### src/rtl/udp_tx_framer.sv
// Frames a command plus an unframed 32-bit word stream into a udp_sink packet:
// latched header fields, last on the final beat and a one-hot last_be.
module udp_tx_framer #(
  parameter int unsigned MAX_LENGTH = 1472
) (
  input  logic        sys_clock,
  input  logic        sys_reset,
  input  logic        cmd_valid,
  output logic        cmd_ready,
  input  logic [31:0] cmd_ip_address,
  input  logic [15:0] cmd_dst_port,
  input  logic [15:0] cmd_src_port,
  input  logic [15:0] cmd_length,
  input  logic        data_valid,
  output logic        data_ready,
  input  logic [31:0] data,
  output logic        udp_sink_valid,
  input  logic        udp_sink_ready,
  output logic [31:0] udp_sink_data,
  output logic        udp_sink_last,
  output logic [3:0]  udp_sink_last_be,
  output logic [31:0] udp_sink_ip_address,
  output logic [15:0] udp_sink_dst_port,
  output logic [15:0] udp_sink_src_port,
  output logic [15:0] udp_sink_length,
  output logic        busy,
  output logic        cmd_error
);

  typedef enum logic [1:0] {IDLE, STREAM, DRAIN} state_t;

  state_t      state, state_next;
  logic [15:0] beats_left;
  logic [3:0]  final_be;

  logic        cmd_fire, data_fire, out_fire, cmd_bad, final_beat;
  logic [16:0] len_plus3;
  logic [15:0] cmd_beats;
  logic [1:0]  be_idx;
  logic [3:0]  cmd_be;

  assign cmd_bad    = (cmd_length == 16'd0) || ({16'd0, cmd_length} > MAX_LENGTH);
  assign len_plus3  = {1'b0, cmd_length} + 17'd3;
  assign cmd_beats  = {1'b0, len_plus3[16:2]};
  assign be_idx     = cmd_length[1:0] - 2'd1;
  assign cmd_be     = 4'b0001 << be_idx;

  assign cmd_fire   = cmd_valid && cmd_ready;
  assign data_fire  = data_valid && data_ready;
  assign out_fire   = udp_sink_valid && udp_sink_ready;
  assign final_beat = (beats_left == 16'd1);
  assign busy       = (state != IDLE);

  // NOTE: every signal gets a default before the case so no path leaves one
  // unassigned; otherwise synthesis infers a latch to hold the old value.
  always_comb begin
    state_next = state;
    cmd_ready  = 1'b0;
    data_ready = 1'b0;
    case (state)
      IDLE: begin
        cmd_ready = 1'b1;
        if (cmd_valid && !cmd_bad) state_next = STREAM;
      end
      STREAM: begin
        // Single output register: refill in the same cycle the beat drains.
        data_ready = !udp_sink_valid || udp_sink_ready;
        if (data_fire && final_beat) state_next = DRAIN;
      end
      DRAIN: begin
        if (out_fire) state_next = IDLE;
      end
      default: state_next = IDLE;
    endcase
  end

  // NOTE: non-blocking assignments here so every register samples the
  // pre-edge values of the others, independent of statement order.
  always_ff @(posedge sys_clock or posedge sys_reset) begin
    if (sys_reset) begin
      state               <= IDLE;
      beats_left          <= '0;
      final_be            <= '0;
      cmd_error           <= 1'b0;
      udp_sink_valid      <= 1'b0;
      udp_sink_data       <= '0;
      udp_sink_last       <= 1'b0;
      udp_sink_last_be    <= '0;
      udp_sink_ip_address <= '0;
      udp_sink_dst_port   <= '0;
      udp_sink_src_port   <= '0;
      udp_sink_length     <= '0;
    end else begin
      state     <= state_next;
      cmd_error <= cmd_fire && cmd_bad;

      if (cmd_fire && !cmd_bad) begin
        udp_sink_ip_address <= cmd_ip_address;
        udp_sink_dst_port   <= cmd_dst_port;
        udp_sink_src_port   <= cmd_src_port;
        udp_sink_length     <= cmd_length;
        beats_left          <= cmd_beats;
        final_be            <= cmd_be;
      end

      if (data_fire) begin
        udp_sink_valid   <= 1'b1;
        udp_sink_data    <= data;
        beats_left       <= beats_left - 16'd1;
        udp_sink_last    <= final_beat;
        udp_sink_last_be <= final_beat ? final_be : 4'b0000;
      end else if (out_fire) begin
        udp_sink_valid   <= 1'b0;
        udp_sink_last    <= 1'b0;
        udp_sink_last_be <= 4'b0000;
      end
    end
  end

endmodule

### config.mk
export PLATFORM = asap7
export DESIGN_NAME = udp_tx_framer
export DESIGN_NICKNAME = d
export VERILOG_FILES = /design/src/rtl/udp_tx_framer.sv
export SDC_FILE = /design/constraint.sdc
export NUM_CORES = 1
export LEC_CHECK = 0
export BUFFER_PORTS_ARGS = -buffer_cell BUFx2_ASAP7_75t_R
export CAP_MARGIN = 25
export CORE_MARGIN = 1.2
export CORE_UTILIZATION = 57
export CORNER = TC
export CTS_CLUSTER_SIZE = 25
export DETAILED_ROUTE_END_ITERATION = 8
export HOLD_SLACK_MARGIN = 15.0
export PLACE_DENSITY_LB_ADDON = 0.1
export SLEW_MARGIN = 20
export SYNTH_ARGS = -nofsm -noshare
export SYNTH_HDL_FRONTEND = slang
export SYNTH_SLANG_ARGS = --single-unit
### constraint.sdc
# times in ps, capacitances in fF
create_clock -name sys_clock -period 1212 [get_ports sys_clock]
set_input_delay 181.8 -clock sys_clock [delete_from_list [all_inputs] [get_ports sys_clock]]
set_output_delay 181.8 -clock sys_clock [all_outputs]
set_load 5 [all_outputs]
# --- Yosys cells after proc, flatten, opt, wreduce, memory -nomap -nowiden ---
# Index checks and enable logic that the tools add are counted.
classes:
  add_sub_neg: 3
  n_lt_le_gt_ge: 1
  n_eq_ne: 6
  shifts: 1
  n_mux: 14
  reduce_logical: 17
op_table:
  columns: ["op", "count"]
  rows:
  - ["2-to-1 mux 16 bit", 2]
  - ["adder 16 x 2 -> 17 bit (second input constant)", 1]
  - ["== test 16 x 1 -> 1 bit (second input constant)", 1]
  - ["greater-than comparator 16 x 11 -> 1 bit (second input constant)", 1]
  - ["logical NOT 16 bit", 1]
  - ["subtractor 16 x 1 -> 16 bit (second input constant)", 1]
  - ["2-to-1 mux 4 bit", 3]
  - ["logical AND 1 bit", 7]
  - ["2-to-1 mux 2 bit", 3]
  - ["inequality test 2 bit (second input constant)", 3]
  - ["one-hot mux 2 bit (3 select lines)", 1]
  - ["nonzero test 2 bit", 3]
  - ["2-to-1 mux 1 bit", 5]
  - ["<< shifter 1 x 2 -> 4 bit (first input constant)", 1]
  - ["AND reduction 3 bit", 1]
  - ["== test 2 x 1 -> 1 bit (second input constant)", 1]
  - ["== test 2 bit (second input constant)", 1]
  - ["logical NOT 1 bit", 2]
  - ["logical NOT 2 bit", 1]
  - ["logical OR 1 bit", 2]
  - ["subtractor 2 x 1 -> 2 bit (second input constant)", 1]
word_totals:
  register_bits: 141

# --- Depth between registers and ports, before layout ---
# Gate-level depths: netlist of run 1.
logic_depth:
  depth_word: 7
  depth_mapped: 9
  depth_no_buf: 5

# --- Worst setup path after synthesis of run 1 ---
# OpenSTA, ideal clock, no wires.
synth_timing:
  kind: "input -> output"
  from: "in udp_sink_ready"
  to: "out data_ready"
  arrival_time_ps: 248.4
  path_slack_ps: 781.8
  path_stages: 2
  path_cell_list: "OR2x2 -> AND3x1"
synth_via:
  elab_chain_cells: 2
synth_lines:
  columns: ["item", "line_no", "source"]
  rows:
  - ["start: declaration", "18", "input logic udp_sink_ready,"]
  - ["logical OR 1 bit", "67", "data_ready = !udp_sink_valid || udp_sink_ready;"]
  - ["2-to-1 mux 1 bit", "60", "case (state)"]
  - ["end: declaration", "15", "output logic data_ready,"]
# Every way passes these cells.

# --- Worst setup path in the final report of run 1 ---
layout_timing:
  from: "in cmd_length[4]"
  to: "reg beats_left[4]"
layout_via:
  elab_chain_cells: 5
layout_lines:
  columns: ["item", "line_no", "source"]
  rows:
  - ["start: declaration", "13", "input logic [15:0] cmd_length,"]
  - ["greater-than comparator 16 x 11 -> 1 bit / logical NOT 16 bit (equally long branches)", "42", "assign cmd_bad = (cmd_length == 16'd0) || ({16'd0, cmd_length} > MAX_LENGTH);"]
  - ["logical OR 1 bit", "42", null]
  - ["logical NOT 1 bit", "97", "if (cmd_fire && !cmd_bad) begin"]
  - ["logical AND 1 bit", "97", null]
  - ["nonzero test 2 bit (no source line)", null, null]
  - ["end signal: assignment", "102", "beats_left <= cmd_beats;"]
  - ["end signal: assignment", "109", "beats_left <= beats_left - 16'd1;"]
  - ["end: declaration", "33", "logic [15:0] beats_left;"]
# Parallel ways exist; a longest one is shown, timed or not. The select of a mux whose other input is x is not followed.
# A chain may end at the register's enable or synchronous reset.

==> results.sh, run 1 <==
export IMPL_htreeDepth=4
export IMPL_busiest_layer="M2"
export IMPL_maxCapViolations=0
export IMPL_grt_overflow_total=0
export IMPL_place_area_um2=120.9
export IMPL_wl_per_cell_um=1.843
export IMPL_reg2reg_from="state[1]"
export IMPL_cts_buffers=17
export IMPL_syn_area_per_cell_um2=0.1484
export IMPL_synth_area_leader_cell="DFFASRHQNx1"
export IMPL_gr_usage_m2_pct=24.42
export IMPL_hold_violations=0
export IMPL_grt_pass1_wl_um=3328
export IMPL_wl_um=2094
export IMPL_die_y_um=15.50
export IMPL_cts_buffer_depth=2
export IMPL_drc=0
export IMPL_place_inst=1104
export IMPL_grt_pass1_vias=6602
export IMPL_critPathKind="input pin to register"
export IMPL_design_area_um2=126.3
export IMPL_avgViaCountPerCell=6.220
export IMPL_final_cells=1136
export IMPL_synth_area_um2=97.77
export IMPL_dieArea_um2=240.2
export IMPL_slew_viol_final=0
export IMPL_yosysSeqAreaShare_pct=54.67
export IMPL_nFillCells=867
export IMPL_worstHoldPathCells=1
export IMPL_yosys_most_used_dff="DFFASRHQNx1"
export IMPL_min_period_ps=488.0
export IMPL_ys_types=30
export IMPL_grt_usage_pct=10.76
export IMPL_ff_latch_area_um2=53.45
export IMPL_cts_resized=0
export IMPL_initial_utilization_pct=59.20
export IMPL_tritoncts="built"
export IMPL_place_hpwl_um=1584
export IMPL_hold_class="register to register"
export IMPL_power_total_mw=0.5656
export IMPL_grt_max_degree=90
export IMPL_yosys_top_cells_area="DFFASRHQNx1 (55%), OA21x2 (11%), OR2x2 (10%)"
export IMPL_cp_end_kind="register"
export IMPL_ys_warn_count=1
export IMPL_multi_input_area_um2=34.76
export IMPL_synth_compound_area_share_pct=16.15
export IMPL_max_freq_ghz=2.049
export IMPL_gp_congestion=0.5691
export IMPL_insertion_delay_ps=84
export IMPL_tightest_slew_ps=242.6
export IMPL_root_buffer="BUFx4"
export IMPL_final_util_pct=76.47
export IMPL_clock_sinks=141
export IMPL_r2r_end="udp_sink_dst_port[11]"
export IMPL_cp_arrival_ps=558
export IMPL_syn_instance_count=659
export IMPL_drtPass1Iterations=4
export IMPL_final_nets=1146
export IMPL_cp_required_ps=1282
export IMPL_cp_max_fo=65
export IMPL_fin_skew_ps=5.918
export IMPL_use_m4_pct=4.398
export IMPL_clk_pin_slew_worst_paths_ps=14
export IMPL_finalCritPeriodShare_pct=40.26
export IMPL_power_density_mw_per_mm2=4479
export IMPL_io_pin_count=239
export IMPL_rsz0062_at_grt="false"
export IMPL_m3_usage_pct=19.70
export IMPL_synth_top_area_share_pct=54.67
export IMPL_synth_adder_area_share_pct=0
export IMPL_ctsHoldBuffers=0
export IMPL_die_w_um=15.50
export IMPL_hp_start="final_be[1]"
export IMPL_antenna_left=0
export IMPL_async_flop_share_pct=100.0
export IMPL_core_area_um2=165.1
export IMPL_slew_headroom_pct=24.20
export IMPL_drtIter0Drc=137
export IMPL_ys_ff_latch=141
export IMPL_rr_worst_depth=6
export IMPL_synth_simple_gate_area_share_pct=17.27
export IMPL_status="complete, no violations"
export IMPL_fin_tns_setup_ps=0
export IMPL_area_delta_synth_final_pct=29.17
export IMPL_drive_gt1_share_pct=50.67
export IMPL_vdd_drop_max_mv=1.380
export IMPL_crit_path_start_kind="input pin"
export IMPL_setup_viol_count_final=0
export IMPL_synth_comb_area_leader="simple AND/OR/NAND/NOR gates"
export IMPL_synthXorXnorAreaFrac_pct=2.132
export IMPL_io_buffers=238
export IMPL_p_leak_nw=86.98
export IMPL_rows=47
export IMPL_rrSetupSlack_ps=792
export IMPL_dr_total_vias=7066
export IMPL_cts_setup_buffers=0
export IMPL_n_antenna_cell=0
export IMPL_min_to="udp_sink_last_be[1]"
==> cell usage after synthesis, types with 5 or more instances <==
| cell | instances |
|---|---|
| NOR2x1 | 14 |
| BUFx2 | 22 |
| DFFASRHQNx1 | 141 |
| BUFx6f | 6 |
| OA21x2 | 110 |
| NAND2x1 | 9 |
| AND2x2 | 8 |
| OR2x2 | 114 |
| AND5x1 | 5 |
| AO21x1 | 14 |
| INVx1 | 137 |
| AND4x1 | 9 |
| XNOR2x2 | 8 |
| XOR2x2 | 5 |
| AND3x1 | 16 |
| OAI21x1 | 6 |
| OR4x1 | 5 |
==> metal layers <==
| metal | routed length (um) | vias to the layer above | part of all wire [%] |
|---|---|---|---|
| M1 | - | 2651 | - |
| M2 | 750 | 3692 | 36 |
| M6 | 0 | 0 | 0 |
| M7 | 0 | - | 0 |
| M5 | 130 | 2 | 6.2 |
| M3 | 936 | 586 | 45 |
| M4 | 276 | 135 | 13 |
==> per-stage QoR <==
step | worst slack (ps) | hold WS, ps
after floorplan | 648.9 | 55.19
after global placement | 646.4 | 56.28
after detailed placement | 645.2 | 57.38
after CTS | 730.6 | 56.90
after global routing | 718.9 | 59.13
final | 724.0 | 57.00
==> layout by cell type, fill, tap and decap left out, drive strengths merged, types with 3 or more instances in the layout <==
master / n
BUF: 268
AND3: 16
OR4: 5
AND5: 5
XOR2: 5
AOI21: 4
OA211: 4
AO21: 15
TIEHI: 141
DFFASRHQN: 141
NOR2: 14
OA21: 110
AO221: 3
AND4: 9
AND2: 8
OR2: 114
XNOR2: 8
INV: 144
NAND2: 10
OAI22: 4
OAI21: 6
==> sequential cells by signal, summed over array words and instances (netlist names) <==
signal               count
udp_sink_data           32
udp_sink_src_port       16
udp_sink_length         16
beats_left              16
state                    2
final_be                 4
udp_sink_dst_port       16
udp_sink_last            1
udp_sink_ip_address     32
udp_sink_last_be         4
udp_sink_valid           1
cmd_error                1
==> final cells by class <==
class,count,share of cell area (%)
clock inverter,7,0.4502
timing repair buffer,243,14.08
sequential,141,42.32
tie,141,4.883
tap,94,2.170
inverter,137,4.779
clock buffer,25,3.787
multi-input combinational,348,27.52
==> power by group <==
group	leakage (nW)	switching (mW)	internal [mW]	total (mW)
clock	7.68	0.0533	0.0828	0.136
sequential	24.5	0.0183	0.179	0.197
combinational	54.8	0.129	0.104	0.233
==> cells by family (layout without fill, tap and decap cells) <==
kind of cell | Yosys count | count (layout)
XOR/XNOR | 13 | 13
other | 1 | 141
AND/OR/NAND/NOR | 185 | 185
buffers and inverters | 169 | 412
AO/OA/AOI/OAI | 150 | 150
flip-flops | 141 | 141
==> worst max path at each step <==
stage	startpoint	end	slack, ps	cells after the start
6_report	cmd_length[4]	beats_left[4]	724	7
5_1_grt	cmd_length[4]	beats_left[7]	719	7
4_1_cts	cmd_length[4]	beats_left[7]	731	7
3_5_place_dp	cmd_length[4]	beats_left[8]	645	7
3_3_place_gp	cmd_length[4]	beats_left[8]	646	7
2_1_floorplan	sys_reset	beats_left[0]	649	1
==> critical path, cell delays in order <==
cell and delay, ps:
BUFx2 22, OR4x1 45, OR4x1 42, OA211x2 83
BUFx3 84, OA22x2 53, AO21x1 23
Note: power is estimated with default switching activity, not from simulation.
==> run 2: changes to the inputs <==
--- a/config.mk
+++ b/config.mk
@@ -8,7 +8,7 @@
 export BUFFER_PORTS_ARGS = -buffer_cell BUFx2_ASAP7_75t_R
 export CAP_MARGIN = 25
 export CORE_MARGIN = 1.2
-export CORE_UTILIZATION = 57
+export CORE_UTILIZATION = 48
 export CORNER = TC
 export CTS_CLUSTER_SIZE = 25
 export DETAILED_ROUTE_END_ITERATION = 8
==> constraint.sdc (replaced) <==
# times in ps, capacitances in fF
create_clock -name sys_clock -period 410 [get_ports sys_clock]
set_input_delay 61.5 -clock sys_clock [delete_from_list [all_inputs] [get_ports sys_clock]]
set_output_delay 61.5 -clock sys_clock [all_outputs]
set_load 5 [all_outputs]
==> run 2 against run 1 <==
Sequential share of layout area fell by 3.8 points. Critical endpoint is now data_ready. Largest cell class unchanged. Worst hold slack got worse by 37 ps. Critical path type is now register to output pin. Clock power rose to 2.8 times the previous value. Routed wire length rose by 12%.
==> results.sh, run 2 (synthesis results as in run 1) <==
export IMPL_max_freq_ghz=3.074
export IMPL_worst_slack_ps=84.74
export IMPL_p_int_mw=1.067
export IMPL_cp_end_kind="output pin"
export IMPL_min_period_ps=325.3
export IMPL_area_delta_synth_final_pct=41.98
export IMPL_place_area_um2=121.8
export IMPL_fin_tns_setup_ps=0
export IMPL_cp_required_ps=349
export IMPL_drtIter0Drc=223
export IMPL_core_area_um2=199.4
export IMPL_p_sw_mw=0.6129
export IMPL_design_area_um2=138.8
export IMPL_clk_pin_slew_worst_paths_ps=15
export IMPL_rrSetupSlack_ps=86
export IMPL_wl_per_cell_um=1.786
export IMPL_fin_skew_ps=5.449
export IMPL_dr_total_vias=7723
export IMPL_power_total_mw=1.680
export IMPL_nFillCells=1068
export IMPL_grt_overflow_total=0
export IMPL_slew_viol_final=0
export IMPL_avgViaCountPerCell=5.895
export IMPL_p_sw_share_pct=36.49
export IMPL_place_inst=1117
export IMPL_root_buffer="BUFx4"
export IMPL_final_nets=1311
export IMPL_n_antenna_cell=0
export IMPL_rows=52
export IMPL_top_regs="udp_sink_data (32), udp_sink_ip_address (32)"
export IMPL_clock_sinks=141
export IMPL_final_cells=1310
export IMPL_setup_viol_count_final=0
export IMPL_drive_gt1_share_pct=57.38
export IMPL_status="complete, no violations"
export IMPL_grt_pass1_vias=7061
export IMPL_wl_um=2340
export IMPL_io_buffers=238
export IMPL_initial_utilization_pct=49.03
export IMPL_cts_buffers=17
export IMPL_hp_start="cmd_ip_address[4]"
export IMPL_clockPowerShare_pct=22.7
export IMPL_htreeDepth=4
export IMPL_cp_arrival_ps=264
export IMPL_grt_max_degree=67
export IMPL_slew_headroom_pct=47.91
export IMPL_p_leak_nw=98.87
export IMPL_drtPass1Iterations=3
export IMPL_hold_class="input pin to register"
export IMPL_grt_pass1_wl_um=3527
export IMPL_vdd_drop_max_mv=4.121
export IMPL_p_seq_share_pct=34.6
export IMPL_io_pin_count=239
export IMPL_dieArea_um2=278.0
export IMPL_final_common_cell="BUFx2"
export IMPL_cts_buffer_depth=2
export IMPL_critPathKind="register to output pin"
export IMPL_hold_violations=0
export IMPL_cts_setup_buffers=0
export IMPL_maxCapViolations=0
export IMPL_finalCritPeriodShare_pct=79.33
export IMPL_cp_max_fo=6
export IMPL_grt_usage_pct=9.742
export IMPL_die_y_um=16.67
export IMPL_power_frac_comb_pct=42.7
export IMPL_antenna_left=0
export IMPL_crit_path_start_kind="register"
export IMPL_final_cell_mix="BUFx2 (400), DFFASRHQNx1 (141), TIEHIx1 (141)"
export IMPL_tightest_slew_ps=166.7
export IMPL_cp_startpoint="state[0]"
export IMPL_power_density_mw_per_mm2=12100
export IMPL_rsz0062_at_grt="false"
export IMPL_drc=0
export IMPL_die_w_um=16.67
export IMPL_detailedPlace_worstSlack_ps=61.77
export IMPL_tritoncts="built"
export IMPL_reg2reg_from="state[1]"
export IMPL_place_hpwl_um=1585
export IMPL_insertion_delay_ps=83
export IMPL_gp_congestion=0.5549
run 2: cell count changes in the layout (fill, tap and decap cells not counted):
cell / delta
INVx6: +1
BUFx10: -1
INVx4: +2
BUFx3: -2
BUFx6f: +4
INVx3: -1
CKINVDCx5p33: +1
BUFx8: -2
BUFx2: +161
INVx5: +1
run 2: worst max-delay path: stages (launching register included):
cell	delay, ps
DFFASRHQNx1	82
INVx1	33
AND3x1	34
BUFx2	30
run 2: final timing paths:
check / end / cells past startpoint
setup reg to reg: udp_sink_length[10] / 6
hold / removal: udp_sink_ip_address[4] / 3
max in group asynchronous: udp_sink_data[2] / 4
min in group asynchronous: beats_left[12] / 3
hold reg to reg: udp_sink_last / 1
setup / recovery: data_ready / 3
run 2: power by group through the flow:
stage / Sequential [mW] / Clock, mW / Combinational [mW]
3_5_place_dp: 0.588 / 0 / 0.689
2_1_floorplan: 0.582 / 0 / 0.519
5_1_grt: 0.587 / 0.398 / 0.747
3_3_place_gp: 0.587 / 0 / 0.686
4_1_cts: 0.581 / 0.387 / 0.709
6_report: 0.581 / 0.382 / 0.717
run 2: routing by layer:
metal	vias up	GRT usage (%)	wire length (um)
M4	130	4.079	251
M5	0	3.159	111
M6	0	0	0
M3	489	18.14	1095
M2	4124	22.85	882
M1	2980	-	-
M7	-	0	0
run 2: cell type report:
type,instances,area (um^2),share of cell area (%)
Multi-Input combinational cell,348,34.76,25.04
Sequential cell,141,53.45,38.50
Clock inverter,11,1.210,0.8718
Clock buffer,20,3.951,2.846
Timing Repair Buffer,408,30.21,21.76
Tap cell,104,3.033,2.185
Inverter,137,6.036,4.348
Tie cell,141,6.167,4.443
run 2: timing repair:
action | CTS | global route
hold buffers | 107 | 55
resized for setup | 0 | 0
endpoints found under the hold margin | 141 | 55
run 2: metrics by stage:
| stage | hold WS [ps] | utilization, % |
|---|---|---|
| 2_1_floorplan | 55.19 | - |
| 3_3_place_gp | 56.64 | 61.11 |
| 3_5_place_dp | 57.26 | 61.11 |
| 4_1_cts | 15.02 | 67.61 |
| 5_1_grt | 14.64 | 69.62 |
| 6_report | 19.51 | 69.62 |
==> run 3: changes to the inputs <==
==> constraint.sdc (replaced) <==
# times in ps, capacitances in fF
create_clock -name sys_clock -period 280 [get_ports sys_clock]
set_input_delay 42 -clock sys_clock [delete_from_list [all_inputs] [get_ports sys_clock]]
set_output_delay 42 -clock sys_clock [all_outputs]
set_load 5 [all_outputs]
==> run 3 against run 2 <==
Non-clock buffer count is 159 higher. Global-route usage is 1.1 points higher. Critical path type is now register to register. Via count is 10% higher. Clock power is 46% higher. Clock-buffer cell count is 1 higher. Sequential power is 45% higher. Total power is 51% higher. Final cell count is 12% higher. Die area stayed put.
==> results.sh, run 3 (synthesis results as in run 1) <==
export IMPL_clockPowerShare_pct=21.9
export IMPL_r2r_end="udp_sink_length[6]"
export IMPL_cp_arrival_ps=355
export IMPL_m3_length_um=1234
export IMPL_crit_path_start_kind="register"
export IMPL_dr_total_vias=8520
export IMPL_initial_utilization_pct=49.03
export IMPL_grt_pass1_wl_um=3926
export IMPL_p_sw_mw=0.9251
export IMPL_hold_ws_ps=19.90
export IMPL_final_common_cell="BUFx2"
export IMPL_final_nets=1470
export IMPL_fin_tns_setup_ps=0
export IMPL_p_int_mw=1.613
export IMPL_vdd_drop_max_mv=5.689
export IMPL_place_hpwl_um=1675
export IMPL_rows=52
export IMPL_cts_buffer_depth=2
export IMPL_grt_overflow_total=0
export IMPL_nFillCells=959
export IMPL_dieArea_um2=278.0
export IMPL_gp_congestion=0.5573
export IMPL_hp_start="cmd_length[7]"
export IMPL_slowest_stage="DFFASRHQNx1"
export IMPL_p_leak_nw=116.0
export IMPL_grt_max_degree=40
export IMPL_tightest_slew_ps=87.05
export IMPL_top_regs="udp_sink_data (32), udp_sink_ip_address (32)"
export IMPL_rr_worst_depth=8
export IMPL_hold_violations=0
export IMPL_io_pin_count=239
export IMPL_finalCritPeriodShare_pct=99.96
export IMPL_wl_m4_um=303
export IMPL_clk_pin_slew_worst_paths_ps=16
export IMPL_hold_class="input pin to register"
export IMPL_critPathKind="register to register"
export IMPL_slew_viol_final=0
export IMPL_critPathMaxStageDelay_ps=69
export IMPL_antenna_left=0
export IMPL_cp_max_fo=8
export IMPL_cp_required_ps=355
export IMPL_reg2reg_from="state[0]"
export IMPL_grt_pass1_vias=7986
export IMPL_cp_common_cell="BUFx6f"
export IMPL_maxCapViolations=0
export IMPL_p_sw_share_pct=36.45
export IMPL_area_delta_synth_final_pct=56.04
export IMPL_cp_end_kind="register"
export IMPL_core_area_um2=199.4
export IMPL_die_y_um=16.67
export IMPL_worstHoldPathCells=4
export IMPL_insertion_delay_ps=83
export IMPL_grt_usage_pct=10.84
export IMPL_wl_per_cell_um=1.743
export IMPL_p_seq_share_pct=33.1
export IMPL_wl_um=2562
export IMPL_n_antenna_cell=0
export IMPL_max_freq_ghz=3.573
export IMPL_power_frac_comb_pct=44.9
export IMPL_drtIter0Drc=141
export IMPL_path_delay_family="buffers and inverters"
export IMPL_rsz0062_at_grt="true"
export IMPL_die_w_um=16.67
export IMPL_htreeDepth=4
export IMPL_power_density_mw_per_mm2=16630
export IMPL_root_buffer="BUFx4"
export IMPL_io_buffers=238
export IMPL_status="complete, no violations"
export IMPL_rrSetupSlack_ps=0.1
export IMPL_avgViaCountPerCell=5.796
export IMPL_wl_m2_um=909
export IMPL_cts_buffers=17
export IMPL_setup_viol_count_final=0
export IMPL_drive_gt1_share_pct=62.96
export IMPL_drtPass1Iterations=4
export IMPL_path_cells="BUFx3 > NAND3x2 > NOR3x1 > OA211x2 > BUFx6f > BUFx6f > OR2x2 > OA21x2"
export IMPL_final_cell_mix="BUFx2 (513), DFFASRHQNx1 (141), TIEHIx1 (141)"
export IMPL_worst_path_buf_inv=3
export IMPL_slew_headroom_pct=72.80
export IMPL_clock_sinks=141
export IMPL_min_period_ps=279.9
export IMPL_tritoncts="built"
export IMPL_drc=0
export IMPL_fin_skew_ps=5.382
export IMPL_min_to="udp_sink_length[7]"
## run 3: cell types whose count changed in the layout (fill, tap and decap cells not counted), sizes merged
cell  delta
BUF    +160
## run 3: through the flow
stage | power, mW | instances | utilization, % | worst slack (ps) | instance area (um^2)
floorplan | 1.613 | 799 | - | 3.291 | 103.9
global placement | 1.899 | 1156 | 63.06 | -17.05 | 125.7
detailed placement | 1.904 | 1156 | 63.06 | -17.92 | 125.7
CTS | 2.524 | 1431 | 74.76 | -4.174 | 149.1
global route | 2.618 | 1470 | 76.51 | -8.249 | 152.6
finish | 2.538 | 1470 | 76.51 | 0.1107 | 152.6
## run 3: worst register-to-register path: cells and delay by family (launching register included)
kind,cells,stage delay (ps)
compound gates,2,69
flops,1,69
simple gates,3,51
buf+inv,3,82
## run 3: repair_timing
action,CTS,global route
endpoints found under the setup margin,2,89
gates cloned,0,0
hold buffers,239,37
endpoints found under the hold margin,152,37
resized for setup,7,10
setup buffers,4,2
pin swaps,2,35
## run 3: layout make-up
cell class	count	area [um^2]	area share, %
flip-flops and latches	141	53.45	35.03
repair buffers	567	43.40	28.45
multi-input cells	348	35.31	23.15
tie cells	141	6.167	4.042
inverters	137	6.065	3.976
clock buffers	21	3.922	2.571
well taps	104	3.033	1.988
clock inverters	11	1.210	0.7932
## run 3: power by group through the flow
stage	registers [mW]	logic (mW)	clock network, mW
global route	0.849	1.19	0.583
global placement	0.850	1.05	0
floorplan	0.853	0.760	0
finish	0.841	1.14	0.557
CTS	0.840	1.12	0.564
detailed placement	0.851	1.05	0
## run 3: how the worst max path moves through the flow
stage                        start                   end  slack, ps  depth (start not counted)
floorplan            cmd_length[5]  udp_sink_dst_port[0]          3                          7
global placement     cmd_length[5]  udp_sink_dst_port[2]        -17                          7
detailed placement   cmd_length[5]  udp_sink_dst_port[0]        -18                          7
CTS                       state[0]            data_ready         -4                          4
global route        udp_sink_valid            data_ready         -8                          3
finish                    state[0]    udp_sink_length[6]        0.1                          8
## run 3: routing by layer
layer / vias to the layer above / part of all wire [%] / GRT usage, %
M6: 0 / 0 / 0
M3: 614 / 48 / 21.11
M2: 4477 / 35 / 24.56
M7: - / 0 / 0
M5: 0 / 4.5 / 3.622
M4: 131 / 12 / 4.163
M1: 3298 / - / -
